**src/rtl/axil_arbiter_priority_wr_pkg.sv**
```systemverilog
// Shared AXI-Lite interconnect definitions.
// Holds the arbiter FSM state encoding, shared by the write and read arbiters.
package axil_arbiter_priority_wr_pkg;

  typedef enum logic [1:0] {
    StIdle   = 2'd0,
    StActive = 2'd1,
    StResp   = 2'd2
  } axil_arb_state_e;

endpackage

```
**src/rtl/axil_arbiter_priority_wr_encoder.sv**
```systemverilog
// Fixed-priority encoder: index 0 has the highest priority.
// Produces a one-hot grant and its binary index. Both outputs are zero when req_i is zero.
module axil_priority_encoder #(
  parameter int unsigned NUM_MASTERS = 4,
  parameter int unsigned IDX_WIDTH   = (NUM_MASTERS > 1) ? $clog2(NUM_MASTERS) : 1
) (
  input  logic [NUM_MASTERS-1:0] req_i,
  output logic [NUM_MASTERS-1:0] grant_o,
  output logic [IDX_WIDTH-1:0]   idx_o
);

  always_comb begin
    grant_o = '0;
    idx_o   = '0;
    // Walk from the highest index down, so the lowest set bit is written last and wins.
    for (int i = NUM_MASTERS - 1; i >= 0; i--) begin
      if (req_i[i]) begin
        grant_o    = '0;
        grant_o[i] = 1'b1;
        idx_o      = IDX_WIDTH'(i);
      end
    end
  end

endmodule

```
**src/rtl/axil_arbiter_priority_wr.sv**
```systemverilog
// AXI-Lite write-path arbiter with fixed priority (master 0 highest).
// It holds the grant from AW/W acceptance through the B handshake. All outputs are registered.
module axil_arbiter_priority_wr
  import axil_arbiter_priority_wr_pkg::*;
#(
  parameter int unsigned NUM_MASTERS = 4,
  parameter int unsigned IDX_WIDTH   = (NUM_MASTERS > 1) ? $clog2(NUM_MASTERS) : 1
) (
  input  logic                   aclk,
  input  logic                   areset,
  input  logic [NUM_MASTERS-1:0] req,
  input  logic                   aw_hs,
  input  logic                   w_hs,
  input  logic                   b_hs,
  output logic [NUM_MASTERS-1:0] grant,
  output logic [IDX_WIDTH-1:0]   grant_idx,
  output logic                   busy
);

  axil_arb_state_e        state_q, state_d;
  logic [NUM_MASTERS-1:0] grant_q, grant_d;
  logic [IDX_WIDTH-1:0]   idx_q, idx_d;
  logic                   busy_q, busy_d;
  logic                   aw_done_q, aw_done_d;
  logic                   w_done_q, w_done_d;

  logic [NUM_MASTERS-1:0] enc_grant;
  logic [IDX_WIDTH-1:0]   enc_idx;

  axil_priority_encoder #(
    .NUM_MASTERS(NUM_MASTERS),
    .IDX_WIDTH  (IDX_WIDTH)
  ) u_encoder (
    .req_i  (req),
    .grant_o(enc_grant),
    .idx_o  (enc_idx)
  );

  always_comb begin
    state_d   = state_q;
    grant_d   = grant_q;
    idx_d     = idx_q;
    busy_d    = busy_q;
    aw_done_d = aw_done_q;
    w_done_d  = w_done_q;
    case (state_q)
      StIdle: begin
        if (|req) begin
          grant_d = enc_grant;
          idx_d   = enc_idx;
          busy_d  = 1'b1;
          state_d = StActive;
        end
      end
      StActive: begin
        // Both halves may complete in the same cycle or in either order.
        if ((aw_done_q || aw_hs) && (w_done_q || w_hs)) begin
          aw_done_d = 1'b0;
          w_done_d  = 1'b0;
          state_d   = StResp;
        end else begin
          aw_done_d = aw_done_q || aw_hs;
          w_done_d  = w_done_q || w_hs;
        end
      end
      StResp: begin
        if (b_hs) begin
          grant_d = '0;
          idx_d   = '0;
          busy_d  = 1'b0;
          state_d = StIdle;
        end
      end
      default: begin
        grant_d   = '0;
        idx_d     = '0;
        busy_d    = 1'b0;
        aw_done_d = 1'b0;
        w_done_d  = 1'b0;
        state_d   = StIdle;
      end
    endcase
  end

  always_ff @(posedge aclk or posedge areset) begin
    if (areset) begin
      state_q   <= StIdle;
      grant_q   <= '0;
      idx_q     <= '0;
      busy_q    <= 1'b0;
      aw_done_q <= 1'b0;
      w_done_q  <= 1'b0;
    end else begin
      state_q   <= state_d;
      grant_q   <= grant_d;
      idx_q     <= idx_d;
      busy_q    <= busy_d;
      aw_done_q <= aw_done_d;
      w_done_q  <= w_done_d;
    end
  end

  assign grant     = grant_q;
  assign grant_idx = idx_q;
  assign busy      = busy_q;

endmodule

```
**config.mk**
```make
export PLATFORM = asap7
export DESIGN_NAME = axil_arbiter_priority_wr
export DESIGN_NICKNAME = d
export VERILOG_FILES = /design/src/rtl/axil_arbiter_priority_wr_pkg.sv /design/src/rtl/axil_arbiter_priority_wr_encoder.sv /design/src/rtl/axil_arbiter_priority_wr.sv
export SDC_FILE = /design/constraint.sdc
export NUM_CORES = 1
export LEC_CHECK = 0
export BUFFER_PORTS_ARGS = -buffer_cell BUFx2_ASAP7_75t_R
export CAP_MARGIN = 10
export CORE_MARGIN = 0.5
export CORE_UTILIZATION = 44
export CORNER = TC
export CTS_BUF_LIST = BUFx8_ASAP7_75t_R
export CTS_CLUSTER_DIAMETER = 20
export CTS_CLUSTER_SIZE = 24
export DETAILED_ROUTE_END_ITERATION = 7
export PLACE_DENSITY_LB_ADDON = 0.05
export SLEW_MARGIN = 10
export SYNTH_ARGS = -nofsm -noshare
export SYNTH_HDL_FRONTEND = slang
export SYNTH_HIERARCHICAL = 1
export SYNTH_MINIMUM_KEEP_SIZE = 0
export SYNTH_SLANG_ARGS = --single-unit
```
**constraint.sdc**
```tcl
# times in ps, capacitances in fF
create_clock -name aclk -period 212 [get_ports aclk]
set_clock_uncertainty 20 [all_clocks]
set_input_delay 53 -clock aclk [delete_from_list [all_inputs] [get_ports aclk]]
set_output_delay 53 -clock aclk [all_outputs]
set_load 0.5 [all_outputs]
```
==> results, run 1 <==
- Buffers placed on the I/O ports in this run total 15.
- The final antenna diode count is 0.
- The initial utilization of the core area, before any placement, comes to a little under half.
- For this design the ratio of total power to cell area is 24,400 nW/µm².
- The netlist uses 26 different library cells.
- TritonCTS built the clock tree.
- The number of placed I/O pins is 16.
- The clock network fraction of total power is roughly 22%.
- The max-slew headroom at the worst pin is roughly 70%.
- Net switching is between 30% and 40% of the power.
- Routability-driven placement finished with a final weighted congestion of about 0.48.
- Entering global routing, the biggest net connects 20 pins.
- The clock latency of the later-clocked register in the worst-skew pair is 42 ps.
- The proportion of netlist area held by the largest area contributor is around two fifths.
- The die is between 5 and 6 µm tall.
- Summing all non-filler instances in the final layout gives an area of roughly 14 µm².
- At the worst endpoint, the required time is approximately 140 ps.
- The total number of yosys warnings is 33.
- The ratio of routed vias to standard cells is 5.50.
- The number of buffers inserted during clock tree synthesis is 3.
- The setup TNS after final layout is 0 ps.
- The layout overhead on the synthesized area is 35.6%.
- The critical path class is register to output pin.
- The number of global-route vias before repair is between 700 and 800.
- The post-route netlist has ~50% of its cells at a drive strength greater than 1.
- The largest fanout of any net on the critical path is 3.
- Row generation in the floorplan step produced 17 rows.
- The critical path endpoint category is an output pin.
- After clock tree synthesis, the clock-pin slew on the worst setup and hold paths is roughly 12 ps.
- In this run the deepest clock path goes through 2 buffers.
- The number of hold buffers added after cts is 0.
- Sequential cells account for a little under a third of the total power.
- The number of pins with negative max-slew slack in the final report is 0.
- The cell count after placement is approximately 130.
- The biggest area consumer among synthesized cells is DFFASRHQNx1_ASAP7_75t_R.
- The clock root buffer is BUFx8_ASAP7_75t_R.
- CTS built an H-tree with a depth of 1.
- The number of buffers and inverters on the critical path is 2.
- The share of synthesized area occupied by flip-flops and latches is between 40% and 50%.
- The count of state elements after synthesis is 11.
- The total of max-cap violations is 0.
- The floorplan step defined a die boundary enclosing ~33 µm².
- The total via count in the routed design is between 700 and 800.
- The number of optimization iterations in the first detailed-route pass is 3.
- After technology mapping, the gate count stands at 71.
- Cell internal power was estimated by the tool at 0.000214 W.
- The post-layout minimum cycle time is 209 ps.
- The final setup violation count is 0.
- Dividing the final minimum period by the clock period gives ~100%.
- The leakage power total is 9.68 nW.
- The peak clock frequency supported by timing is between 4000 and 5000 MHz.
- The initial detailed-routing violation count is 4.
- The worst setup path is launched from a register.
- The largest vdd supply drop is between 7000 and 8000 µV.
- Ranked by total cell area, the synthesized netlist is headed by DFFASRHQNx1_ASAP7_75t_R, AO211x2_ASAP7_75t_R, INVx1_ASAP7_75t_R, AND4x2_ASAP7_75t_R, AND4x1_ASAP7_75t_R.
- In the routed design, unresolved DRC markers number 0.
- At the worst endpoint, the arrival time is 136 ps.
- The count of nets left with antenna violations after detail routing is 0.
- Traced cell by cell, the critical path runs through INVx2 -> BUFx2.
- The floorplan step set the die width to about 5.8 µm.
- Global routing used 7.10% of the available tracks across all layers.
- The wire length of the first global-routing pass is 300 µm.
- In this design, the stage delay of the slowest critical-path cell is 59 ps.
- The slowest stage of the critical path belongs to the cell DFFASRHQNx1_ASAP7_75t_R.
- The net count of the finished layout is between 100 and 150.
- Broken down by cell family, the worst path's largest delay share belongs to flip-flops.
- The final hold violation count was 0.
- The combinational power share is 46.9%.
- The post-synth design cell area is 10.1 µm².
- A synthesized cell averages about 0.14 µm².
- The run finished with clean final reports.
- The net switching power is roughly 0.00012 W.
- After detailed routing, the total wire length is around 170 µm.
- The tightest min-delay check is of the input port to async pin type.
- The post-CTS repair timing setup buffer count is 0.
- Hold is met by about 11 ps.
- The placed cell area is about 13 µm².
- The post-detailed-route wirelength per cell is between 1 and 1.5 µm.
- Excluding fillers, the count of instances in the completed layout stands at 136.
- The placeable core region is between 20 and 25 µm².
- Detailed placement ended at an HPWL of 129 µm.
- The transition time at the pin with the least slew margin is 94.4 ps.
- The clock drives 11 sinks.
- Summed over all layers, the global routing overflow is 0.
area by class of cell:
class / count / area, µm²
Fill cell: 134 / 7.90
Multi-Input combinational cell: 39 / 4.74
Sequential cell: 11 / 4.17
Timing Repair Buffer: 22 / 1.95
Tap cell: 34 / 0.991
Inverter: 15 / 0.758
Clock buffer: 3 / 0.525
Tie cell: 11 / 0.481
Clock inverter: 1 / 0.0437
power by group through the flow:
| stage | sequential (W) | clock, W | combinational, W |
|---|---|---|---|
| CTS | 0.000102 | 0.0000724 | 0.000156 |
| finish | 0.000105 | 0.0000719 | 0.000156 |
| global placement | 0.000103 | 0 | 0.000154 |
| floorplan | 0.000103 | 0 | 0.000120 |
| detailed placement | 0.000103 | 0 | 0.000155 |
| global route | 0.000106 | 0.0000749 | 0.000165 |
sequential cells by signal (all words and copies together) (netlist names):
signal and flops:
aw_done_q 1, busy 1, grant 4, grant_idx 2, state_q 2, w_done_q 1
worst paths after layout:
check / cells after the start / slack (ps) / end / startpoint
hold reg to reg: 2 / 50 / grant_idx[1] / grant_idx[1]
setup / recovery: 2 / 3 / grant[1] / grant[1]
max in group asynchronous: 2 / 142 / w_done_q / areset
min in group aclk: 3 / 18 / state_q[1] / b_hs
setup reg to reg: 4 / 11 / grant_idx[1] / state_q[1]
hold / removal: 2 / 11 / grant_idx[1] / areset
cell families (layout without fill, tap and decap cells):
group	count (synthesis)	count (layout)	synth area share [%]
other	1	11	0.434
DFF	11	11	41.4
buffers and inverters	20	41	11.1
AOI/OAI and AO/OA	20	20	27.4
and+or+nand+nor	19	19	19.7
per-stage QoR:
| step | setup slack [ps] | util [%] | power [W] |
|---|---|---|---|
| floorplan | -0.963 | - | 0.000223 |
| global placement | -16.0 | 60.2 | 0.000257 |
| detailed placement | -17.6 | 60.2 | 0.000259 |
| CTS | 0.523 | 62.9 | 0.000331 |
| global route | -0.0444 | 63.4 | 0.000346 |
| finish | 3.30 | 63.4 | 0.000333 |
worst reg2reg max path: stages, from the launching register on:
cell	delay (ps)
DFFASRHQNx1_ASAP7_75t_R	63
BUFx3_ASAP7_75t_R	34
NOR2x1_ASAP7_75t_R	18
AO32x1_ASAP7_75t_R	26
AO22x2_ASAP7_75t_R	23
metal layers:
layer,vias up,global-route usage (%),wire [µm]
M7,-,0,0
M5,0,2.19,4
M4,9,2.38,7
M1,298,-,-
M6,0,0,0
M2,412,16.2,70
M3,29,14.1,85
cell usage after synthesis:
library cell	n
NOR2x2_ASAP7_75t_R	1
BUFx6f_ASAP7_75t_R	1
AO211x2_ASAP7_75t_R	4
BUFx2_ASAP7_75t_R	3
AO22x2_ASAP7_75t_R	2
AND2x2_ASAP7_75t_R	2
OA21x2_ASAP7_75t_R	3
INVx1_ASAP7_75t_R	14
AND2x4_ASAP7_75t_R	1
AND4x1_ASAP7_75t_R	4
AND3x2_ASAP7_75t_R	1
AOI21x1_ASAP7_75t_R	1
AND3x1_ASAP7_75t_R	3
AO32x1_ASAP7_75t_R	2
BUFx3_ASAP7_75t_R	1
TIEHIx1_ASAP7_75t_R	1
DFFASRHQNx1_ASAP7_75t_R	11
OA211x2_ASAP7_75t_R	1
AO221x1_ASAP7_75t_R	1
OAI21x1_ASAP7_75t_R	3
INVx2_ASAP7_75t_R	1
AND4x2_ASAP7_75t_R	4
OR3x1_ASAP7_75t_R	1
OR4x1_ASAP7_75t_R	1
NOR2x1_ASAP7_75t_R	1
AO21x1_ASAP7_75t_R	3
timing repair:
action                     in CTS  in global routing
hold endpoints to repair        0                  0
gates resized for setup         0                  7
setup endpoints to repair       0                  8
cells in the final DEF, fill, tap and decap left out:
master	n
TIEHIx1_ASAP7_75t_R	11
AO32x1_ASAP7_75t_R	2
AND4x2_ASAP7_75t_R	4
OA211x2_ASAP7_75t_R	1
INVx1_ASAP7_75t_R	9
AO22x2_ASAP7_75t_R	2
BUFx8_ASAP7_75t_R	3
OR4x1_ASAP7_75t_R	1
DFFASRHQNx1_ASAP7_75t_R	11
BUFx3_ASAP7_75t_R	4
AND3x1_ASAP7_75t_R	3
AND2x2_ASAP7_75t_R	2
AND2x4_ASAP7_75t_R	1
AO221x1_ASAP7_75t_R	1
AO211x2_ASAP7_75t_R	4
OA21x2_ASAP7_75t_R	3
NOR2x1_ASAP7_75t_R	1
AND3x2_ASAP7_75t_R	1
BUFx2_ASAP7_75t_R	14
AND4x1_ASAP7_75t_R	4
INVx2_ASAP7_75t_R	7
OR3x1_ASAP7_75t_R	1
BUFx6f_ASAP7_75t_R	4
OAI21x1_ASAP7_75t_R	3
NOR2x2_ASAP7_75t_R	1
AO21x1_ASAP7_75t_R	3
AOI21x1_ASAP7_75t_R	1
No activity file was read; power rests on OpenSTA's default activity.
==> run 2: changes to the inputs <==
Settings changed: ABC_AREA set to 1.
==> run 2 against run 1 <==
Net effect: via count shrank 5.9%; count of clock-buffer cells in the layout is the same; area after synthesis grew 3.6%; sequential share of layout area shrank 2.1 points; final area grew 7.6%; critical endpoint is now grant_idx[0]; largest cell class unchanged; highest routed layer unchanged.
==> results, run 2 <==
- The run finished with clean final reports.
- Grouping stages by cell kind, the critical path spends the most delay in flip-flops.
- The endpoint arrival time on the critical path is around 210 ps.
- The ratio of routed vias to standard cells is 4.66.
- CTS built an H-tree with a depth of 1.
- The multi-input combinational cells in the finished layout cover a total of between 5 and 6 µm².
- Counting instances in the post-synthesis netlist gives the leading cell types as INVx1_ASAP7_75t_R, DFFASRHQNx1_ASAP7_75t_R, OAI21x1_ASAP7_75t_R.
- The library cells used most frequently in the layout, excluding fill and tap cells, are BUFx2_ASAP7_75t_R, INVx1_ASAP7_75t_R, BUFx3_ASAP7_75t_R, DFFASRHQNx1_ASAP7_75t_R, TIEHIx1_ASAP7_75t_R.
- The launching element type of the critical path is a register.
- The fraction of registers with async set/reset is between 90% and 100%.
- The number of buffers on the longest clock path is 2.
- The biggest area consumer among synthesized cells is DFFASRHQNx1_ASAP7_75t_R.
- The number of flip-flops under the largest register name is 4.
- In the synthesized netlist, the number of instances is between 70 and 80.
- The clock root buffer is BUFx8_ASAP7_75t_R.
- The M3 wire length is between 70 and 80 µm.
- The number of buffers and inverters on the critical path is 2.
- The required time at the worst-slack endpoint is about 220 ps.
- The first TritonRoute pass finished after 2 iterations.
- The critical path in this run is classified as register to register.
- During synthesis, Yosys emitted a total of 33 warnings.
- VDD sags by at most roughly 11,000 µV.
- The starting utilization of the core area is roughly 47%.
- The dominant cell type by count on the critical path is OAI21x1_ASAP7_75t_R.
- The detail route stage leaves a number of antenna-violating nets equal to 0.
- Of all nets on the critical path, the largest fanout is 3.
- The layout overhead on the synthesized area is 40.8%.
- The share of post-route cells with drive strength above 1 is a little under half.
- Static timing analysis puts the maximum clock frequency at ~4800 MHz.
- In the final layout, flip-flops and latches occupy ~4.2 µm².
- The repair_antennas step left the layout with diodes totalling 0.
- The final setup slack of the worst path is between 2 and 2.5 ps.
- The post-detailed-route wirelength per cell is approximately 1.0 µm.
- The cell count after placement is approximately 140.
- Clock tree synthesis inserted a total of 3 buffers.
- In this run the power density over the cells is 24,300 nW/µm².
- The total via count in the routed design is between 700 and 800.
- The aggregate global routing overflow is 0.
- Among all cell types in the netlist, the one instantiated most often is INVx1_ASAP7_75t_R.
- The startpoint of the worst setup timing path is state_q[0].
- The die outline area is roughly 34 µm².
- Counting every sink on the clock net gives 11.
- The final hold violation count is 0.
- The number of global-route vias before repair is about 690.
- The number of different library cells in the post-synthesis netlist is 16.
- The final RePlAce weighted congestion is between 0.4 and 0.5.
- The pin count of the biggest net entering global routing is 12.
- Counting the fill cells in the layout gives about 120.
- The number of placed I/O pins is 16.
- The post-route worst hold slack is slightly above 10 ps.
- The critical-path cell with the highest stage delay is DFFASRHQNx1_ASAP7_75t_R.
- The source of the worst register-to-register timing path is state_q[0].
- On the worst path, the slowest cell contributes a delay of slightly below 70 ps.
- The count of state elements after synthesis is 11.
- The initial detailed-routing violation count is 3.
- Across the run, the number of max-cap violations was 0.
- The placeable core region is between 20 and 25 µm².
- The total of buffers placed on input and output ports is 15.
- The number of pins with negative max-slew slack in the final report was 0.
- The classification of the worst-slack hold path is input port to async pin.
- The net count of the finished layout is around 130.
- The proportion of netlist area held by the largest area contributor is between 30% and 40%.
- The post-CTS clock slew at the launch and capture registers of the worst setup and hold paths is approximately 11 ps.
- The vertical die dimension is roughly 5.9 µm.
- The wire length of the first global-routing pass is approximately 260 µm.
- The M4 wire length is 10 µm.
- The overall routing resource usage is about 6.4%.
- STA classifies the critical path endpoint as a register.
- The setup TNS after final layout is 0 ps.
- The aggregate routed wire length is between 150 and 200 µm.
- For this run, design rule violations remaining after detail routing come to 0.
- The commonest register cell after synthesis is DFFASRHQNx1_ASAP7_75t_R.
- The leakage power total is roughly 10 nW.
- In this run the tightest slew margin relative to its limit is 71.4%.
- The commonest non-fill, non-tap cell in the layout is BUFx2_ASAP7_75t_R.
- The final worst-path cycle share is 99.0%.
- Summing every instance area after synthesis gives between 10 and 15 µm².
- The length of routed wiring on M2 is just under 60 µm.
- The final setup violation count is 0.
- The final instance count without filler cells is 151.
- Setup repair after global routing could not meet its margin everywhere.
- In this run the horizontal extent of the chip is approximately 5.9 µm.
- The clock latency of the later-clocked register in the worst-skew pair is about 42 ps.
- The standard-cell row count is 17.
- The mean cell area of the mapped netlist is ~0.14 µm².
- The uppermost layer routed is M5.
- In the post-synthesis netlist, the biggest area contributors are DFFASRHQNx1_ASAP7_75t_R, NAND2x2_ASAP7_75t_R, OAI21x1_ASAP7_75t_R, NAND2x1_ASAP7_75t_R, INVx1_ASAP7_75t_R.
- The signal on the critical path passes through AND2x4 -> INVx2 -> OAI21x1 -> BUFx3 -> OAI21x1 -> NAND2x2.
- The worst path needs about 210 ps of the cycle, external delays included.
- Detailed placement finished with a half-perimeter wire length of roughly 120 µm.
- The TritonCTS clock tree is done.
- The share of synthesized area occupied by flip-flops and latches is 39.9%.
- The transition time at the pin with the least slew margin is roughly 91 ps.
- The worst-case setup slack after placement is -13.3 ps.
run 2: cell types whose count changed in the layout (fill, tap and decap cells not counted), moves of 7 or more:
cell / change
NAND2x1_ASAP7_75t_R: +8
BUFx3_ASAP7_75t_R: +8
NAND2x2_ASAP7_75t_R: +8
OAI21x1_ASAP7_75t_R: +7
run 2: worst register-to-register path, delay by kind of cell (launching register included):
family	cells	stage delay (ps)
buffers and inverters	2	33
DFF	1	69
AOI/OAI and AO/OA	2	31
and+or+nand+nor	2	39
run 2: through the flow:
stage / utilization, % / power, W / cell area, µm²
2_1_floorplan: - / 0.000227 / 10.9
6_report: 66.6 / 0.000358 / 14.7
4_1_cts: 65.6 / 0.000350 / 14.5
3_3_place_gp: 61.9 / 0.000270 / 13.6
5_1_grt: 66.6 / 0.000373 / 14.7
3_5_place_dp: 61.9 / 0.000272 / 13.6
run 2: final timing paths:
kind	to	slack, ps	depth (start not counted)
max	grant_idx[0]	2	6
min	busy	10	2
max reg2reg	grant_idx[0]	2	6
min reg2reg	aw_done_q	38	1
max in group asynchronous	grant_idx[1]	143	2
min in group aclk	w_done_q	18	3
run 2: area by class of cell:
| cell class | count | share of cell area [%] |
|---|---|---|
| clock buffers | 3 | 3.57 |
| clock inverters | 1 | 0.298 |
| inverters | 20 | 6.85 |
| multi-input cells | 43 | 35.3 |
| flip-flops and latches | 11 | 28.4 |
| well taps | 34 | 6.75 |
| tie cells | 11 | 3.27 |
| repair buffers | 28 | 15.6 |
run 2: cells by family (layout without fill, tap and decap cells):
family                 after synthesis  after routing  synth area share (%)
AO/OA/AOI/OAI                       14             14                  17.3
buffers and inverters               21             52                  9.92
flip-flops                          11             11                  39.9
other                                1             11                 0.419
AND/OR/NAND/NOR                     29             29                  32.4
run 2: metal layers:
layer	global-route usage, %	up-vias
M7	0	-
M6	0	0
M5	4.85	0
M4	2.72	12
M3	11.9	29
M2	12.7	368
M1	-	295
run 2: timing repair:
| action | in CTS | in global routing |
|---|---|---|
| hold buffers | 0 | 0 |
| gates cloned | 0 | 0 |
| gates resized for setup | 0 | 3 |
| hold endpoints to repair | 0 | 0 |
| setup buffers | 3 | 2 |
| setup endpoints to repair | 7 | 9 |
| pin swaps | 3 | 1 |
run 2: power breakdown:
group	switching, W	leakage (nW)	internal (W)	total (W)
registers	0.0000144	1.75	0.0000861	0.000100
logic	0.000105	7.91	0.0000813	0.000186
clock network	0.0000224	0.742	0.0000487	0.0000711
total	0.000142	10.4	0.000216	0.000358
==> run 3: changes to the inputs <==
Settings changed: SLEW_MARGIN 10 to unset.
Clock period 212 ps to 225 ps, I/O delays scaled along.
==> run 3 against run 2 <==
Net effect: routed wire length fell by 1.3%; critical path depth decreased by 4; critical endpoint is now grant_idx[1]; final cell count shrank 2.6%; global-route usage shrank 0.060 points; first-iteration DRC count down 67%; utilization decreased by 1.5 points; final area down 2.3%; die area unchanged; flip-flop and latch count unchanged.
==> results, run 3 (synthesis gave the netlist of run 2 again) <==
- The run finished with clean final reports.
- The number of levels the H-tree was split into is 1.
- Once the floorplan was initialized, standard cells occupied 47.3% of the core.
- Entering global routing, the biggest net connects 12 pins.
- The net count of the finished layout is approximately 120.
- The final RePlAce weighted congestion is just under 0.5.
- After detailed routing, the total wire length is about 150 µm.
- The overall routing resource usage is approximately 6.4%.
- Along the worst path, the maximum fanout reaches 2.
- For the worst setup path, the data required time is roughly 150 ps.
- The leakage power total is about 9.9 nW.
- Port buffering added 15 buffers.
- Clock tree synthesis inserted a total of 3 buffers.
- The initialized floorplan defines 17 standard-cell rows.
- The ratio of routed vias to standard cells is approximately 4.6.
- The number of antenna diodes in the final layout is 0.
- The path class of the tightest hold or removal check is input port to async pin.
- Across all layers, the routed design uses between 600 and 700 vias.
- The launching element type of the critical path is a register.
- Fill cells in the final layout number 125.
- At the worst endpoint, the arrival time is approximately 140 ps.
- The TritonCTS clock tree is done.
- The number of buffers on the longest clock path is 2.
- The transition time at the pin with the least slew margin is between 90 and 100 ps.
- The die width is around 6 µm.
- The aggregate global routing overflow is 0.
- The clock root buffer is BUFx8_ASAP7_75t_R.
- The total area inside the core boundary comes to approximately 22 µm².
- In the layout the commonest cells are INVx1_ASAP7_75t_R, BUFx2_ASAP7_75t_R, DFFASRHQNx1_ASAP7_75t_R, TIEHIx1_ASAP7_75t_R, OAI21x1_ASAP7_75t_R.
- After clock tree synthesis, the clock-pin slew on the worst setup and hold paths is 11 ps.
- The register with the most flip-flops in the layout has 4 of them.
- The count of nets left with antenna violations once routing finished came out at 0.
- The critical path class is register to output pin.
- STA classifies the critical path endpoint as an output pin.
- Once layout is done, the placed cells without fillers occupy 14.4 µm².
- For this block, the initial DRC count from the detailed router was 1.
- The die covers 34.5 µm².
- After detailed placement, the design holds a cell count of around 140.
- The first detailed-routing pass took 2 iterations.
- The first global-routing pass estimated approximately 270 µm of wire.
- Of the available clock period, the critical path in the final layout requires between 90% and 100%.
- Setup total negative slack on the finished layout was measured at 0 ps.
- The final instance count without filler cells is 147.
- From synthesis to final layout, the design area changed by 37.6%.
- The max-slew headroom at the worst pin is 71.3%.
- VDD sags by at most 12,600 µV.
- The peak clock frequency supported by timing is 4670 MHz.
- Setup violations remaining at the end of the flow were counted as 0.
- Setup repair after global routing left no endpoint under its margin.
- After detailed placement, the total cell area comes to around 14 µm².
- Measured along the y axis, the die boundary spans a little under 6 µm.
- The tree built by TritonCTS fans out to 11 sinks.
- The number of global-route vias before repair is a little over 700.
- The ratio of total power to cell area is ~23,000 nW/µm².
- The final hold violation count is 0.
- The utilization of the core after routing is between 60% and 70%.
- For this run, design rule violations remaining after detail routing come to 0.
- Summed over all nets, the half-perimeter wirelength after detailed placement is about 130 µm.
- The later pin in the worst-skew pair is clocked with a latency of about 42 ps.
- The number of pins with negative max-slew slack in the final report is 0.
- The post-layout minimum cycle time is ~210 ps.
- Pin placement for this block handled 16 I/O pins.
- Max-cap violations in this run came to 0.
- The share of post-route cells with drive strength above 1 is a little over two fifths.
- The post-detailed-route wirelength per cell is ~1.0 µm.
- The post-route worst hold slack is around 14 ps.
run 3: timing repair:
item	CTS	global route
gates resized for setup	0	0
hold buffers	0	0
setup endpoints to repair	0	7
hold endpoints to repair	0	0
setup buffers	0	1
run 3: critical path, cell delays in order (launching register included):
cell and delay (ps):
DFFASRHQNx1_ASAP7_75t_R 55, INVx1_ASAP7_75t_R 19, BUFx2_ASAP7_75t_R 22
run 3: final timing paths:
check | start | to | depth (start not counted) | slack (ps)
max | grant_idx[1] | grant_idx[1] | 2 | 11
max reg2reg | state_q[0] | grant_idx[1] | 6 | 17
max in group asynchronous | areset | grant[1] | 2 | 153
min in group aclk | w_hs | w_done_q | 3 | 22
min reg2reg | aw_done_q | aw_done_q | 1 | 38
min | areset | w_done_q | 2 | 14
run 3: power breakdown:
part	leakage, nW	internal [W]	switching [W]	total, W
sequential	1.75	0.0000811	0.0000118	0.0000929
clock	0.742	0.0000459	0.0000207	0.0000665
combinational	7.43	0.0000676	0.0000962	0.000164
run 3: final cells by class:
cell class                 count  area [µm²]  share of cell area (%)
tie                           11       0.481                    3.35
multi-input combinational     43        5.19                    36.1
tap                           34       0.991                    6.90
sequential                    11        4.17                    29.0
inverter                      20       0.962                    6.70
clock buffer                   3       0.525                    3.65
timing repair buffer          24        2.00                    13.9
clock inverter                 1      0.0437                   0.305
run 3: routing by layer:
metal  up-vias  wire, µm  GRT usage [%]
M3          25        75           11.9
M7           -         0              0
M1         287         -              -
M5           0         4           2.42
M6           0         0              0
M4          11        10           3.34
M2         360        59           14.0
run 3: stage by stage:
step | setup slack (ps) | power, W
6_report | 10.6 | 0.000323
3_3_place_gp | -3.16 | 0.000255
3_5_place_dp | -3.90 | 0.000256
4_1_cts | 3.05 | 0.000322
5_1_grt | 8.49 | 0.000337
2_1_floorplan | 4.52 | 0.000214
